`src/rtl/div_pkg.sv`:
```
// -----------------------------------------------------------------------------
// div_pkg
//   Shared definitions for the sequential divider. The multiplier unit imports
//   the same package, so the state encoding and the default width live here.
//
//   DIV_WIDTH   : default operand/result width. The iteration count equals it.
//   div_state_t : 2-bit FSM encoding: IDLE, RUN, FIX, ZERO.
// -----------------------------------------------------------------------------
package div_pkg;

  localparam int DIV_WIDTH = 32;

  typedef enum logic [1:0] {
    IDLE = 2'd0,
    RUN  = 2'd1,
    FIX  = 2'd2,
    ZERO = 2'd3
  } div_state_t;

endpackage : div_pkg

```
`src/rtl/div_seq.sv`:
```
// -----------------------------------------------------------------------------
// div_seq
//   Sequential signed divider that executes MIPS DIV for the controller.
//   The divider uses magnitudes and a restoring algorithm: one quotient bit per
//   clock over WIDTH clocks, then one fix-up clock to apply the signs. Results
//   go to hi (remainder) and lo (quotient). The quotient truncates toward zero.
//   The remainder takes the dividend's sign.
//
// Ports
//   clk        in   1      system clock, rising edge
//   reset      in   1      asynchronous reset, active low
//   divControl in   1      start request, sampled only in IDLE
//   A          in   WIDTH  signed dividend, sampled with the start
//   B          in   WIDTH  signed divisor, sampled with the start
//   hi         out  WIDTH  remainder register
//   lo         out  WIDTH  quotient register
//   div0       out  1      one-cycle pulse: the divisor was zero
//   done       out  1      one-cycle pulse: hi/lo were updated this cycle
//   busy       out  1      high from the edge after the start until the
//                          done/div0 cycle ends
//   state      out  2      current FSM state, for observation
//
// Handshake
//   A request is accepted on a rising edge where state==IDLE and divControl==1.
//   A and B are captured on that same edge. Exactly one of done or div0 follows
//   later, as a single-cycle pulse. A request is ignored in RUN, FIX and ZERO.
//   Requests are not queued. If divControl stays high, the next operation
//   starts on the first IDLE edge after the pulse.
// -----------------------------------------------------------------------------
module div_seq
  import div_pkg::*;
#(
  parameter int WIDTH = DIV_WIDTH
) (
  input  logic             clk,
  input  logic             reset,
  input  logic             divControl,
  input  logic [WIDTH-1:0] A,
  input  logic [WIDTH-1:0] B,
  output logic [WIDTH-1:0] hi,
  output logic [WIDTH-1:0] lo,
  output logic             div0,
  output logic             done,
  output logic             busy,
  output div_state_t       state
);

  localparam int CW = $clog2(WIDTH);

  div_state_t       state_q;
  div_state_t       state_d;
  logic [CW-1:0]    counter;
  logic [WIDTH-1:0] abs_b;
  logic [WIDTH-1:0] rem;
  logic [WIDTH-1:0] quo;
  logic             sign_a;
  logic             sign_q;

  logic             start;
  logic             last_step;
  logic [WIDTH-1:0] abs_a_in;
  logic [WIDTH-1:0] abs_b_in;
  logic [WIDTH-1:0] rem_sh;
  logic [WIDTH:0]   trial;
  logic             ge;

  assign state = state_q;

  // ---------------------------------------------------------------------------
  // FSM: state register
  // ---------------------------------------------------------------------------
  always_ff @(posedge clk or negedge reset) begin
    if (!reset) state_q <= IDLE;
    else        state_q <= state_d;
  end

  // ---------------------------------------------------------------------------
  // FSM: next-state logic
  // ---------------------------------------------------------------------------
  always_comb begin
    state_d   = state_q;
    start     = 1'b0;
    last_step = (counter == CW'(WIDTH - 1));
    case (state_q)
      IDLE: begin
        start = divControl;
        if (divControl) state_d = (B == '0) ? ZERO : RUN;
      end
      RUN:     if (last_step) state_d = FIX;
      FIX:     state_d = IDLE;
      ZERO:    state_d = IDLE;
      default: state_d = IDLE;
    endcase
  end

  // ---------------------------------------------------------------------------
  // Operand magnitudes and one restoring step.
  // The magnitude of the most negative value is exact when treated as unsigned.
  // A remainder below |B| <= 2^(WIDTH-1) still fits in WIDTH bits after the
  // shift. The trial subtract keeps one extra bit, so its borrow gives the
  // compare result.
  // ---------------------------------------------------------------------------
  always_comb begin
    abs_a_in = A[WIDTH-1] ? (~A + 1'b1) : A;
    abs_b_in = B[WIDTH-1] ? (~B + 1'b1) : B;
    rem_sh   = {rem[WIDTH-2:0], quo[WIDTH-1]};
    trial    = {1'b0, rem_sh} - {1'b0, abs_b};
    ge       = ~trial[WIDTH];
  end

  // ---------------------------------------------------------------------------
  // Datapath and output registers
  // ---------------------------------------------------------------------------
  always_ff @(posedge clk or negedge reset) begin
    if (!reset) begin
      hi      <= '0;
      lo      <= '0;
      div0    <= 1'b0;
      done    <= 1'b0;
      busy    <= 1'b0;
      counter <= '0;
      abs_b   <= '0;
      rem     <= '0;
      quo     <= '0;
      sign_a  <= 1'b0;
      sign_q  <= 1'b0;
    end else begin
      done <= 1'b0;
      div0 <= 1'b0;
      case (state_q)
        IDLE: begin
          // During the done cycle the FSM is already in IDLE. Busy drops here
          // unless a new request starts on this same edge.
          busy <= start;
          if (start) begin
            abs_b   <= abs_b_in;
            quo     <= abs_a_in;
            rem     <= '0;
            sign_a  <= A[WIDTH-1];
            sign_q  <= A[WIDTH-1] ^ B[WIDTH-1];
            counter <= '0;
            div0    <= (B == '0);
          end
        end
        RUN: begin
          rem     <= ge ? trial[WIDTH-1:0] : rem_sh;
          quo     <= {quo[WIDTH-2:0], ge};
          counter <= counter + CW'(1);
        end
        FIX: begin
          lo   <= sign_q ? (~quo + 1'b1) : quo;
          hi   <= sign_a ? (~rem + 1'b1) : rem;
          done <= 1'b1;
        end
        ZERO: begin
          busy <= 1'b0;
        end
        default: begin
          busy <= 1'b0;
        end
      endcase
    end
  end

endmodule : div_seq

```
`config.mk`:
```
export PLATFORM = asap7
export DESIGN_NAME = div_seq
export DESIGN_NICKNAME = d
export VERILOG_FILES = /design/src/rtl/div_pkg.sv /design/src/rtl/div_seq.sv
export SDC_FILE = /design/constraint.sdc
export NUM_CORES = 1
export LEC_CHECK = 0
export ABC_AREA = 0
export BUFFER_PORTS_ARGS = -buffer_cell BUFx2_ASAP7_75t_R
export CAP_MARGIN = 20
export CORE_MARGIN = 0.75
export CORE_UTILIZATION = 55
export CORNER = WC
export CTS_CLUSTER_SIZE = 14
export DETAILED_ROUTE_END_ITERATION = 6
export PLACE_DENSITY = 0.77
export SLEW_MARGIN = 20
export SYNTH_ARGS = -nofsm -noshare
export SYNTH_HDL_FRONTEND = slang
export SYNTH_SLANG_ARGS = --single-unit
```
`constraint.sdc`:
```
# times in ps, capacitances in fF
create_clock -name clk -period 740 [get_ports clk]
set_input_delay 74 -clock clk [delete_from_list [all_inputs] [get_ports clk]]
set_output_delay 74 -clock clk [all_outputs]
set_load 5 [all_outputs]
```
==> reports/qor.yml, run 1 <==
outcome:
  status: "finished, final reports clean"
synth:
  async_reset_ff_share_pct: 100.0
  synthCells: 1448
  synth_area_leaders: "DFFASRHQNx1 (33%), XNOR2x2 (11%), OA21x2 (8.1%), AO21x1 (6.6%), AND2x2 (4.3%)"
  netlist.area_leader.share_pct: 33.27
  synth_seq_cells: 172
  synth_area_per_cell_um2: 0.1354
  yosys_warnings: 1
  synthesis.area_um2: 196.0
  ys_types: 42
  synth_area_leader_cell: "DFFASRHQNx1"
  synthFlopType: "DFFASRHQNx1"
  synth_seq_area_share_pct: 33.27
clock_network:
  insertion_delay_ps: 132
  path_clk_slew_ps: 27
  htree_num_levels: 4
  cts-root-buf: "BUFx4"
  numCtsBuffers: 17
  cts.path.max_buffers: 2
  cts_tree: "done"
  cts.sinks: 172
sta:
  drv_slew: 0
  setup_viol: 0
  hold_violations: 0
  fmax_mhz: 1407
  finalCriticalPeriod_ps: 710.7
  worstMarginPinSlew_ps: 213.5
  slew_headroom_pct: 33.28
  finalCritPeriodShare_pct: 96.04
  rsz0062_at_grt: "false"
  finClkSkew_ps: 9.689
  fin_ws_ps: 29.32
pwr:
  leakagePower_nw: 2243
  p_seq_share_pct: 25.4
  ir_worst_vdd_uv: 2479
  internal-power_w: 0.001088
  power.density_nw_per_um2: 8450
  switching_power_w: 0.0007736
  p_clk_share_pct: 10.0
  switching_share_pct: 41.51
  pwr-share-comb_pct: 64.6
setup_path:
  required_ps: 835
  critPathLaunchType: "flip-flop"
  crit_buf_inv: 2
  crit_slowest_cell: "DFFASRHQNx1"
  crit_top_cell: "OA211x2"
  crit_path_end_kind: "flip-flop"
  crit_chain: "INVx1, AND2x2, FAx1, MAJx2, OA211x2, OR2x2, AO211x2, AO222x2, BUFx3, OA211x2, XNOR2x2, AO32x1"
  crit_path_max_fanout: 17
  crit_type: "reg -> reg"
  cpPeakStageDelay_ps: 102
  worstPathArrival_ps: 806
  cpLargestDelayFamily: "compound AO/OA/AOI/OAI gates"
routing:
  m4_length_um: 495
  wl_per_cell_um: 2.272
  ant_nets: 0
  vias_per_cell: 7.816
  drt_iter0_markers: 364
  drt_wl_total_um: 4271
  firstDrtPassIters: 4
  num_vias: 14700
  drc: 0
  m3_wirelength_um: 2073
  wl_m2_um: 1596
floorplan:
  rows: 69
  ioPinCount: 136
  coreArea_um2: 351.1
  start_util_pct: 55.82
  fp.dieH_um: 20.38
  die_w_um: 20.38
  die-area_um2: 415.2
grt:
  grt_util_all_layers_pct: 12.56
  grt_max_degree: 64
  grt_pass1_wl_um: 6707
  grt_pass1_vias: 13220
  gr-total-overflow: 0
final_layout:
  nNetsFinal: 1797
  num_antenna_cells: 0
  fin_area_um2: 220.6
  drive_gt1_share_pct: 44.03
  area_growth_pct: 12.54
  fillers: 1894
placement:
  dpl_cell_area_um2: 213.6
  dp_hpwl_um: 3172
  gp_congestion: 0.6062
  io_buffers: 135
  dp_slack_ps: -4.369
job:
  max-cap-violations: 0
worst_hold_path:
  hold_path_class: "in -> reg"
## final timing paths
kind	from	to	slack [ps]	cells past startpoint
min	B[15]	abs_b[15]$_DFFE_PN0P_	6	4
max	abs_b[0]$_DFFE_PN0P_	rem[7]$_DFFE_PN0P_	29	12
max in group asynchronous	reset	lo[18]$_DFFE_PN0P_	551	5
min reg2reg	hi[4]$_DFFE_PN0P_	hi[4]$_DFFE_PN0P_	91	1
max reg2reg	abs_b[0]$_DFFE_PN0P_	rem[7]$_DFFE_PN0P_	29	12
min in group asynchronous	reset	hi[22]$_DFFE_PN0P_	20	4
## kinds of logic after synthesis
| group | after synthesis | share of synthesized area (%) |
|---|---|---|
| buffers and inverters | 244 | 7.134 |
| and+or+nand+nor | 356 | 16.60 |
| other | 1 | 0.02232 |
| adders and majority gates | 14 | 0.9745 |
| DFF | 172 | 33.27 |
| AOI/OAI and AO/OA | 490 | 28.01 |
| xor gates and xnor gates | 171 | 13.99 |
## registers in the layout (all words and copies together), names as in the netlist
signal	count
state	2
abs_b	32
sign_a	1
busy	1
rem	32
div0	1
lo	32
done	1
hi	32
sign_q	1
quo	32
counter	5
## cells in the mapped netlist, types with 8 or more instances
| cell | instances |
|---|---|
| OAI22x1 | 12 |
| OA211x2 | 22 |
| INVx1 | 131 |
| OR2x2 | 36 |
| OR3x1 | 54 |
| XNOR2x2 | 132 |
| AO21x1 | 147 |
| AND2x2 | 96 |
| AO32x1 | 36 |
| BUFx2 | 112 |
| AO211x2 | 8 |
| AND4x1 | 23 |
| AO22x1 | 10 |
| AO221x1 | 13 |
| AOI21x1 | 18 |
| OA21x2 | 156 |
| XOR2x2 | 39 |
| NAND2x1 | 50 |
| AND3x1 | 58 |
| MAJx2 | 13 |
| OAI21x1 | 35 |
| AOI211x1 | 9 |
| NOR2x1 | 10 |
| DFFASRHQNx1 | 172 |
## what timing repair did
action | CTS | global route
hold endpoints to repair | 79 | 1
setup buffers | 0 | 0
hold buffers | 10 | 1
## per-layer routing
metal	up-vias	track usage (%)	part of all wire (%)
M2	8138	30.90	37
M3	1037	25.11	49
M6	0	0	0
M4	104	2.943	12
M5	2	2.532	2.4
M7	-	0	0
M1	5414	-	-
## area by class of cell
cell class | count | area (um^2) | area share (%)
inverter | 131 | 5.774 | 2.617
clock buffer | 21 | 4.024 | 1.824
tap | 138 | 4.024 | 1.824
timing repair buffer | 204 | 15.63 | 7.086
clock inverter | 11 | 1.633 | 0.7403
sequential | 172 | 65.20 | 29.56
tie | 172 | 7.523 | 3.411
multi-input combinational | 1031 | 116.8 | 52.94
## per-stage QoR
stage               power, W  std cells  setup TNS (ps)  hold slack, ps  util [%]
CTS                 0.001855       1877               0           1.373     62.69
finish              0.001864       1880               0           5.883     62.83
global route        0.001931       1880               0          0.4928     62.83
detailed placement  0.001669       1835          -8.539           92.07     60.85
global placement    0.001655       1835          -4.648           90.96     60.85
floorplan           0.001520       1619          -29.13           45.75         -
## power by group through the flow
| stage | clock (W) | sequential (W) | combinational [W] |
|---|---|---|---|
| 2_1_floorplan | 0 | 0.000446 | 0.00107 |
| 3_3_place_gp | 0 | 0.000473 | 0.00118 |
| 3_5_place_dp | 0 | 0.000476 | 0.00119 |
| 4_1_cts | 0.000187 | 0.000471 | 0.00120 |
| 5_1_grt | 0.000195 | 0.000481 | 0.00126 |
| 6_report | 0.000187 | 0.000474 | 0.00120 |
## worst min-delay path, stage by stage
cell,delay (ps)
BUFx2,27
AOI21x1,16
OA21x2,32
AOI21x1,11
## cell usage in the layout, fill, tap and decap left out, types with 18 or more instances in the layout
cell and count:
OAI21x1 35, AND4x1 23, AND2x2 96, NAND2x1 50, BUFx10 20, OR2x2 36
XOR2x2 39, AOI21x1 18, INVx1 128, DFFASRHQNx1 172, OA211x2 22, TIEHIx1 172
AO32x1 36, OA21x2 156, AND3x1 58, BUFx2 191, XNOR2x2 132, OR3x1 54
AO21x1 147
(Power assumes the default switching activity.)
==> run 2: changes to the inputs <==
--- a/config.mk
+++ b/config.mk
@@ -8,12 +8,14 @@
 export ABC_AREA = 0
 export BUFFER_PORTS_ARGS = -buffer_cell BUFx2_ASAP7_75t_R
 export CAP_MARGIN = 20
+export CELL_PAD_IN_SITES_DETAIL_PLACEMENT = 1
+export CELL_PAD_IN_SITES_GLOBAL_PLACEMENT = 1
 export CORE_MARGIN = 0.75
-export CORE_UTILIZATION = 55
+export CORE_UTILIZATION = 35
 export CORNER = WC
 export CTS_CLUSTER_SIZE = 14
 export DETAILED_ROUTE_END_ITERATION = 6
-export PLACE_DENSITY = 0.77
+export PLACE_DENSITY = 0.64
 export SLEW_MARGIN = 20
 export SYNTH_ARGS = -nofsm -noshare
 export SYNTH_HDL_FRONTEND = slang
==> run 2 against run 1 <==
Non-clock buffer count grew 4. Die area is 53% higher. Clock skew grew 4.6 ps. Final cell count grew 2.1%.
==> reports/qor.yml, run 2 (synthesized netlist as in run 1, its figures left out) <==
outcome:
  status: "finished, final reports clean"
sta:
  finalCriticalPeriod_ps: 692.9  # -17.78 ps
  finClkSkew_ps: 14.25  # +4.558 ps
  fin_setup_tns_ps: 0  # unchanged
  finalCritPeriodShare_pct: 93.64  # -2.4 points
  slew_headroom_pct: 26.59  # -6.7 points
  worstMarginPinSlew_ps: 234.9  # +21.40 ps
  drv_slew: 0  # unchanged
  hold_violations: 0  # unchanged
  fmax_mhz: 1443  # +2.6%
  setup_viol: 0  # unchanged
  rsz0062_at_grt: "false"
  fin_ws_ps: 47.09  # +17.78 ps
routing:
  num_vias: 14540  # -1.1%
  wl_per_cell_um: 2.571  # +13%
  vias_per_cell: 7.572  # -3.1%
  drt_iter0_markers: 386  # +6.0%
  firstDrtPassIters: 7  # +3
  drc: 0  # unchanged
  ant_nets: 0  # unchanged
  drt_wl_total_um: 4936  # +16%
setup_path:
  worstPathArrival_ps: 773  # -32 ps
  crit_chain: "INVx1, AND2x2, FAx1, MAJx2, OA211x2, OR2x2, AO211x2, AO222x2, BUFx6f, OA211x2, XNOR2x2, AO32x1"
  cpLargestDelayFamily: "compound AO/OA/AOI/OAI gates"
  crit_top_cell: "OA211x2"
  crit_type: "reg -> reg"
  required_ps: 820  # -15 ps
  r2r_slack_ps: 47  # +18 ps
  crit_path_max_fanout: 16  # -1
  cpPeakStageDelay_ps: 102  # about the same
  crit_buf_inv: 2  # unchanged
  cp.depth: 12  # unchanged
  reg2reg_depth: 12  # unchanged
  crit_slowest_cell: "DFFASRHQNx1"
  critPathLaunchType: "flip-flop"
  crit_path_end_kind: "flip-flop"
clock_network:
  numCtsBuffers: 17  # unchanged
  insertion_delay_ps: 123  # -8 ps
  path_clk_slew_ps: 22  # -6 ps
  cts_tree: "done"
  cts.path.max_buffers: 2  # unchanged
  cts_setup_buffers: 0  # unchanged
  cts.sinks: 172  # unchanged
  htree_num_levels: 4  # unchanged
  cts-root-buf: "BUFx8"
  post_cts_resized: 0
grt:
  grt_max_degree: 73  # +14%
  grt_pass1_vias: 13680  # +3.5%
  grt_util_all_layers_pct: 9.531  # -3.0 points
  grt_pass1_wl_um: 7594  # +13%
  gr-total-overflow: 0  # unchanged
placement:
  dp_hpwl_um: 3710  # +17%
  gp_congestion: 0.5582  # -7.9%
  dp_slack_ps: -18.92  # -14.55 ps
  io_buffers: 135  # unchanged
final_layout:
  layout_common_cells: "BUFx2 (196), DFFASRHQNx1 (172), TIEHIx1 (172)"
  layout_commonest_cell: "BUFx2"
  num_antenna_cells: 0  # unchanged
  nNetsFinal: 1801  # +0.22%
  fillers: 3406  # +80%
  drive_gt1_share_pct: 44.16  # +0.13 points
  area_growth_pct: 14.10
worst_hold_path:
  hold_path_class: "in -> reg"
  min_path_cells: 4  # unchanged
pwr:
  p_clk_share_pct: 12.3  # +2.3 points
  switching_share_pct: 41.36  # -0.15 points
  p_seq_share_pct: 24.5  # -0.9 points
  internal-power_w: 0.001131  # +3.9%
  power.density_nw_per_um2: 8640  # +2.2%
  switching_power_w: 0.0007992  # +3.3%
  leakagePower_nw: 2292  # +2.2%
  ir_worst_vdd_uv: 1937  # -22%
  pwr-share-comb_pct: 63.3  # -1.3 points
job:
  max-cap-violations: 0  # unchanged
floorplan:
  start_util_pct: 35.28  # -21 points
  fp.dieH_um: 25.16  # +23%
  coreArea_um2: 555.6  # +58%
  rows: 87  # +26%
  die-area_um2: 633.2  # +53%
  die_w_um: 25.16  # +23%
  ioPinCount: 136  # unchanged
run 2: cell count changes in the layout (fill, tap and decap cells not counted):
cell     previous run  this run
BUFx16f             0        16
INVx8               1         0
BUFx5               2         3
INVx4               3         4
INVx5               2         3
BUFx4               1         0
INVx3               0         1
BUFx10             20         2
BUFx3               6         2
BUFx2             191       196
BUFx4f              0         1
BUFx6f              3         5
run 2: stage by stage:
stage	instance area, um^2	total power [W]	util (%)	instances	hold WS [ps]
after global routing	223.6	0.002014	40.25	1920	6.515
after detailed placement	215.1	0.001699	38.72	1876	90.62
after CTS	222.9	0.001939	40.12	1914	0.2656
final	223.6	0.001932	40.25	1920	10.93
after floorplan	203.5	0.001520	-	1619	45.75
after global placement	215.1	0.001688	38.72	1876	90.28
run 2: cell type report:
cell class              count  area [um^2]  share of cell area (%)
well taps                 174        5.074                   2.269
inverters                 131        5.774                   2.582
repair buffers            208        15.97                   7.139
tie cells                 172        7.523                   3.364
clock inverters            13        1.750                  0.7823
multi-input cells        1031        116.8                   52.21
flip-flops and latches    172        65.20                   29.15
clock buffers              19        5.584                   2.497
run 2: per-layer routing:
metal  up-vias  global-route usage, %  wire length, um
M6           0                      0                0
M2        8400                  23.33             2154
M7           -                      0                0
M3         617                  18.36             2338
M4          98                  2.638              330
M1        5422                      -                -
M5           2                  2.214              113
run 2: repair_timing:
item | CTS | global route
hold endpoints to repair | 80 | 2
setup endpoints to repair | 0 | 0
hold buffers | 6 | 2
run 2: path summary, 6_finish.rpt:
| path | from | endpoint |
|---|---|---|
| min in group asynchronous | reset | abs_b[15]$_DFFE_PN0P_ |
| worst min-delay path | B[8] | abs_b[8]$_DFFE_PN0P_ |
| worst max register to register | abs_b[0]$_DFFE_PN0P_ | rem[7]$_DFFE_PN0P_ |
| max in group asynchronous | reset | rem[5]$_DFFE_PN0P_ |
| worst min register to register | hi[4]$_DFFE_PN0P_ | hi[4]$_DFFE_PN0P_ |
| worst max-delay path | abs_b[0]$_DFFE_PN0P_ | rem[7]$_DFFE_PN0P_ |
run 2: tightest hold or removal path: stages:
cell,delay [ps]
BUFx2,27
AOI21x1,15
OAI21x1,13
OA21x2,23
run 2: power groups by stage:
stage | clock (W) | sequential [W] | combinational (W)
global route | 0.000249 | 0.000483 | 0.00128
global placement | 0 | 0.000478 | 0.00121
floorplan | 0 | 0.000446 | 0.00107
finish | 0.000237 | 0.000473 | 0.00122
CTS | 0.000241 | 0.000475 | 0.00122
detailed placement | 0 | 0.000480 | 0.00122
==> run 3: changes to the inputs <==
--- a/config.mk
+++ b/config.mk
@@ -11,11 +11,11 @@
 export CELL_PAD_IN_SITES_DETAIL_PLACEMENT = 1
 export CELL_PAD_IN_SITES_GLOBAL_PLACEMENT = 1
 export CORE_MARGIN = 0.75
-export CORE_UTILIZATION = 35
+export CORE_UTILIZATION = 40
 export CORNER = WC
 export CTS_CLUSTER_SIZE = 14
 export DETAILED_ROUTE_END_ITERATION = 6
-export PLACE_DENSITY = 0.64
+export PLACE_DENSITY = 0.68
 export SLEW_MARGIN = 20
 export SYNTH_ARGS = -nofsm -noshare
 export SYNTH_HDL_FRONTEND = slang
==> constraint.sdc (replaced) <==
# times in ps, capacitances in fF
create_clock -name clk -period 640 [get_ports clk]
set_input_delay 64 -clock clk [delete_from_list [all_inputs] [get_ports clk]]
set_output_delay 64 -clock clk [all_outputs]
set_load 5 [all_outputs]
==> run 3 against run 2 <==
The run now ends with setup timing unresolved. Critical path type unchanged. Largest cell class unchanged. Critical endpoint is now rem[6]$_DFFE_PN0P_. Via count grew 3.0%. Worst setup slack lost 75 ps. Clock power increased by 19%.
==> reports/qor.yml, run 3 (synthesized netlist as in run 1, its figures left out) <==
sta:
  slew_headroom_pct: 27.79  # +1.2 points
  setup_viol: 32  # +32
  fin_ws_ps: -28.15  # -75.24 ps
  holdWs_ps: 0.4776  # -10.45 ps
  drv_slew: 0  # unchanged
  finalCritPeriodShare_pct: 104.4  # +11 points
  finClkSkew_ps: 11.14  # -3.109 ps
  hold_violations: 0  # unchanged
  worstMarginPinSlew_ps: 231.1  # -3.840 ps
  rsz0062_at_grt: "true"
  finalCriticalPeriod_ps: 668.1  # -24.76 ps
  fmax_mhz: 1497  # +3.7%
routing:
  vias_per_cell: 7.478  # -1.3%
  num_vias: 14970  # +3.0%
  drt_iter0_markers: 301  # -22%
  top_layer_used: "M5"
  wl_m2_um: 2107  # -2.2%
  wl_per_cell_um: 2.480  # -3.5%
  m3_wirelength_um: 2373  # +1.5%
  drc: 0  # unchanged
  drt_wl_total_um: 4965  # +0.59%
  firstDrtPassIters: 4  # -3
  m4_length_um: 348  # +5.5%
  ant_nets: 0  # unchanged
clock_network:
  insertion_delay_ps: 119  # -4 ps
  cts-root-buf: "BUFx8"
  cts_tree: "done"
  cts.path.max_buffers: 2  # unchanged
  path_clk_slew_ps: 21  # about the same
  htree_num_levels: 4  # unchanged
  cts.sinks: 172  # unchanged
  numCtsBuffers: 17  # unchanged
floorplan:
  die_w_um: 23.64  # -6.1%
  fp.dieH_um: 23.64  # -6.1%
  rows: 81  # -6.9%
  start_util_pct: 40.58  # +5.3 points
  ioPinCount: 136  # unchanged
  die-area_um2: 558.6  # -12%
  coreArea_um2: 483.0  # -13%
final_layout:
  drive_gt1_share_pct: 47.07  # +2.9 points
  layout_common_cells: "BUFx2 (276), DFFASRHQNx1 (172), TIEHIx1 (172)"
  utilization_pct: 47.99  # +7.7 points
  layout_commonest_cell: "BUFx2"
  num_antenna_cells: 0  # unchanged
  nNetsFinal: 1895  # +5.2%
  area_growth_pct: 18.27
grt:
  grt_pass1_vias: 14160  # +3.5%
  grt_util_all_layers_pct: 10.83  # +1.3 points
  gr-total-overflow: 0  # unchanged
  grt_max_degree: 64  # -12%
  grt_pass1_wl_um: 7665  # +0.93%
pwr:
  leakagePower_nw: 2444  # +6.6%
  ir_worst_vdd_uv: 4611  # +140%
  power.density_nw_per_um2: 9976  # +15%
setup_path:
  crit_buf_inv: 2  # unchanged
  worstPathArrival_ps: 748  # -26 ps
  crit_path_end_kind: "flip-flop"
  crit_chain: "INVx1, AND2x2, FAx1, MAJx2, OA211x2, OR2x6, AO211x2, AO222x2, BUFx6f, OA21x2, XNOR2x2, AO32x1"
  crit_slowest_cell: "DFFASRHQNx1"
  critPathLaunchType: "flip-flop"
  r2r_slack_ps: -28  # -75 ps
  crit_type: "reg -> reg"
  crit_path_max_fanout: 6  # -10
  cpPeakStageDelay_ps: 95  # -7 ps
  required_ps: 720  # -101 ps
  cpLargestDelayFamily: "compound AO/OA/AOI/OAI gates"
job:
  max-cap-violations: 0  # unchanged
outcome:
  status: "finished with violations"
  violations: "setup timing"
worst_hold_path:
  hold_path_class: "in -> async"
placement:
  dp_hpwl_um: 3757  # +1.3%
  gp_congestion: 0.5951  # +6.6%
  io_buffers: 135  # unchanged
-- run 3: cell types whose count changed in the layout (fill, tap and decap cells not counted), sizes merged --
| cell | before | now |
|---|---|---|
| AO222 | 1 | 2 |
| BUF | 227 | 322 |
| CKINVDC | 2 | 4 |
| INV | 142 | 138 |
-- run 3: path summary, 6_finish.rpt --
check,startpoint,cells past startpoint,end
max in group asynchronous,reset,3,quo[7]$_DFFE_PN0P_
hold / removal,reset,3,hi[8]$_DFFE_PN0P_
setup reg to reg,abs_b[0]$_DFFE_PN0P_,12,rem[6]$_DFFE_PN0P_
min in group clk,B[27],3,abs_b[31]$_DFFE_PN0P_
setup / recovery,abs_b[0]$_DFFE_PN0P_,12,rem[6]$_DFFE_PN0P_
hold reg to reg,hi[4]$_DFFE_PN0P_,1,hi[4]$_DFFE_PN0P_
-- run 3: per-layer routing --
| metal | vias to the layer above | track usage (%) |
|---|---|---|
| M7 | - | 0 |
| M6 | 0 | 0 |
| M5 | 0 | 2.699 |
| M4 | 113 | 2.140 |
| M3 | 684 | 21.62 |
| M2 | 8558 | 26.49 |
| M1 | 5615 | - |
-- run 3: where the power goes --
group          internal (W)  switching, W
clock network      0.000165      0.000116
logic              0.000787      0.000720
registers          0.000419      0.000103
total               0.00137      0.000939
-- run 3: cell type report --
| type | instances | area [um^2] |
|---|---|---|
| tie cells | 172 | 7.523 |
| flip-flops and latches | 172 | 65.20 |
| inverters | 131 | 5.774 |
| clock buffers | 21 | 5.963 |
| fillers | 3253 | 251.2 |
| multi-input cells | 1032 | 117.2 |
| well taps | 162 | 4.724 |
| repair buffers | 301 | 23.34 |
| clock inverters | 11 | 2.041 |
-- run 3: timing repair --
action / CTS / global route
setup buffers: 6 / 2
pin swaps: 16 / 8
endpoints found under the setup margin: 33 / 33
hold buffers: 6 / 0
cloned: 2 / 0
hold endpoints to repair: 59 / 0
-- run 3: worst register-to-register path: stages, from the launching register on --
cell	delay, ps
DFFASRHQNx1	95
INVx1	26
AND2x2	39
FAx1	33
MAJx2	52
OA211x2	51
OR2x6	42
AO211x2	39
AO222x2	93
BUFx6f	48
OA21x2	38
XNOR2x2	42
AO32x1	35
-- run 3: stage by stage --
step	setup slack, ps	area [um^2]	setup TNS (ps)	total power, W	std cells
after floorplan	-104.1	204.7	-1061	0.001779	1619
after global placement	-100.9	222.0	-956.1	0.001997	1954
after detailed placement	-104.0	222.0	-1407	0.002013	1954
after CTS	-24.62	231.6	-316.9	0.002318	2000
after global routing	-36.09	231.8	-731.1	0.002403	2002
final	-28.15	231.8	-364.0	0.002313	2002
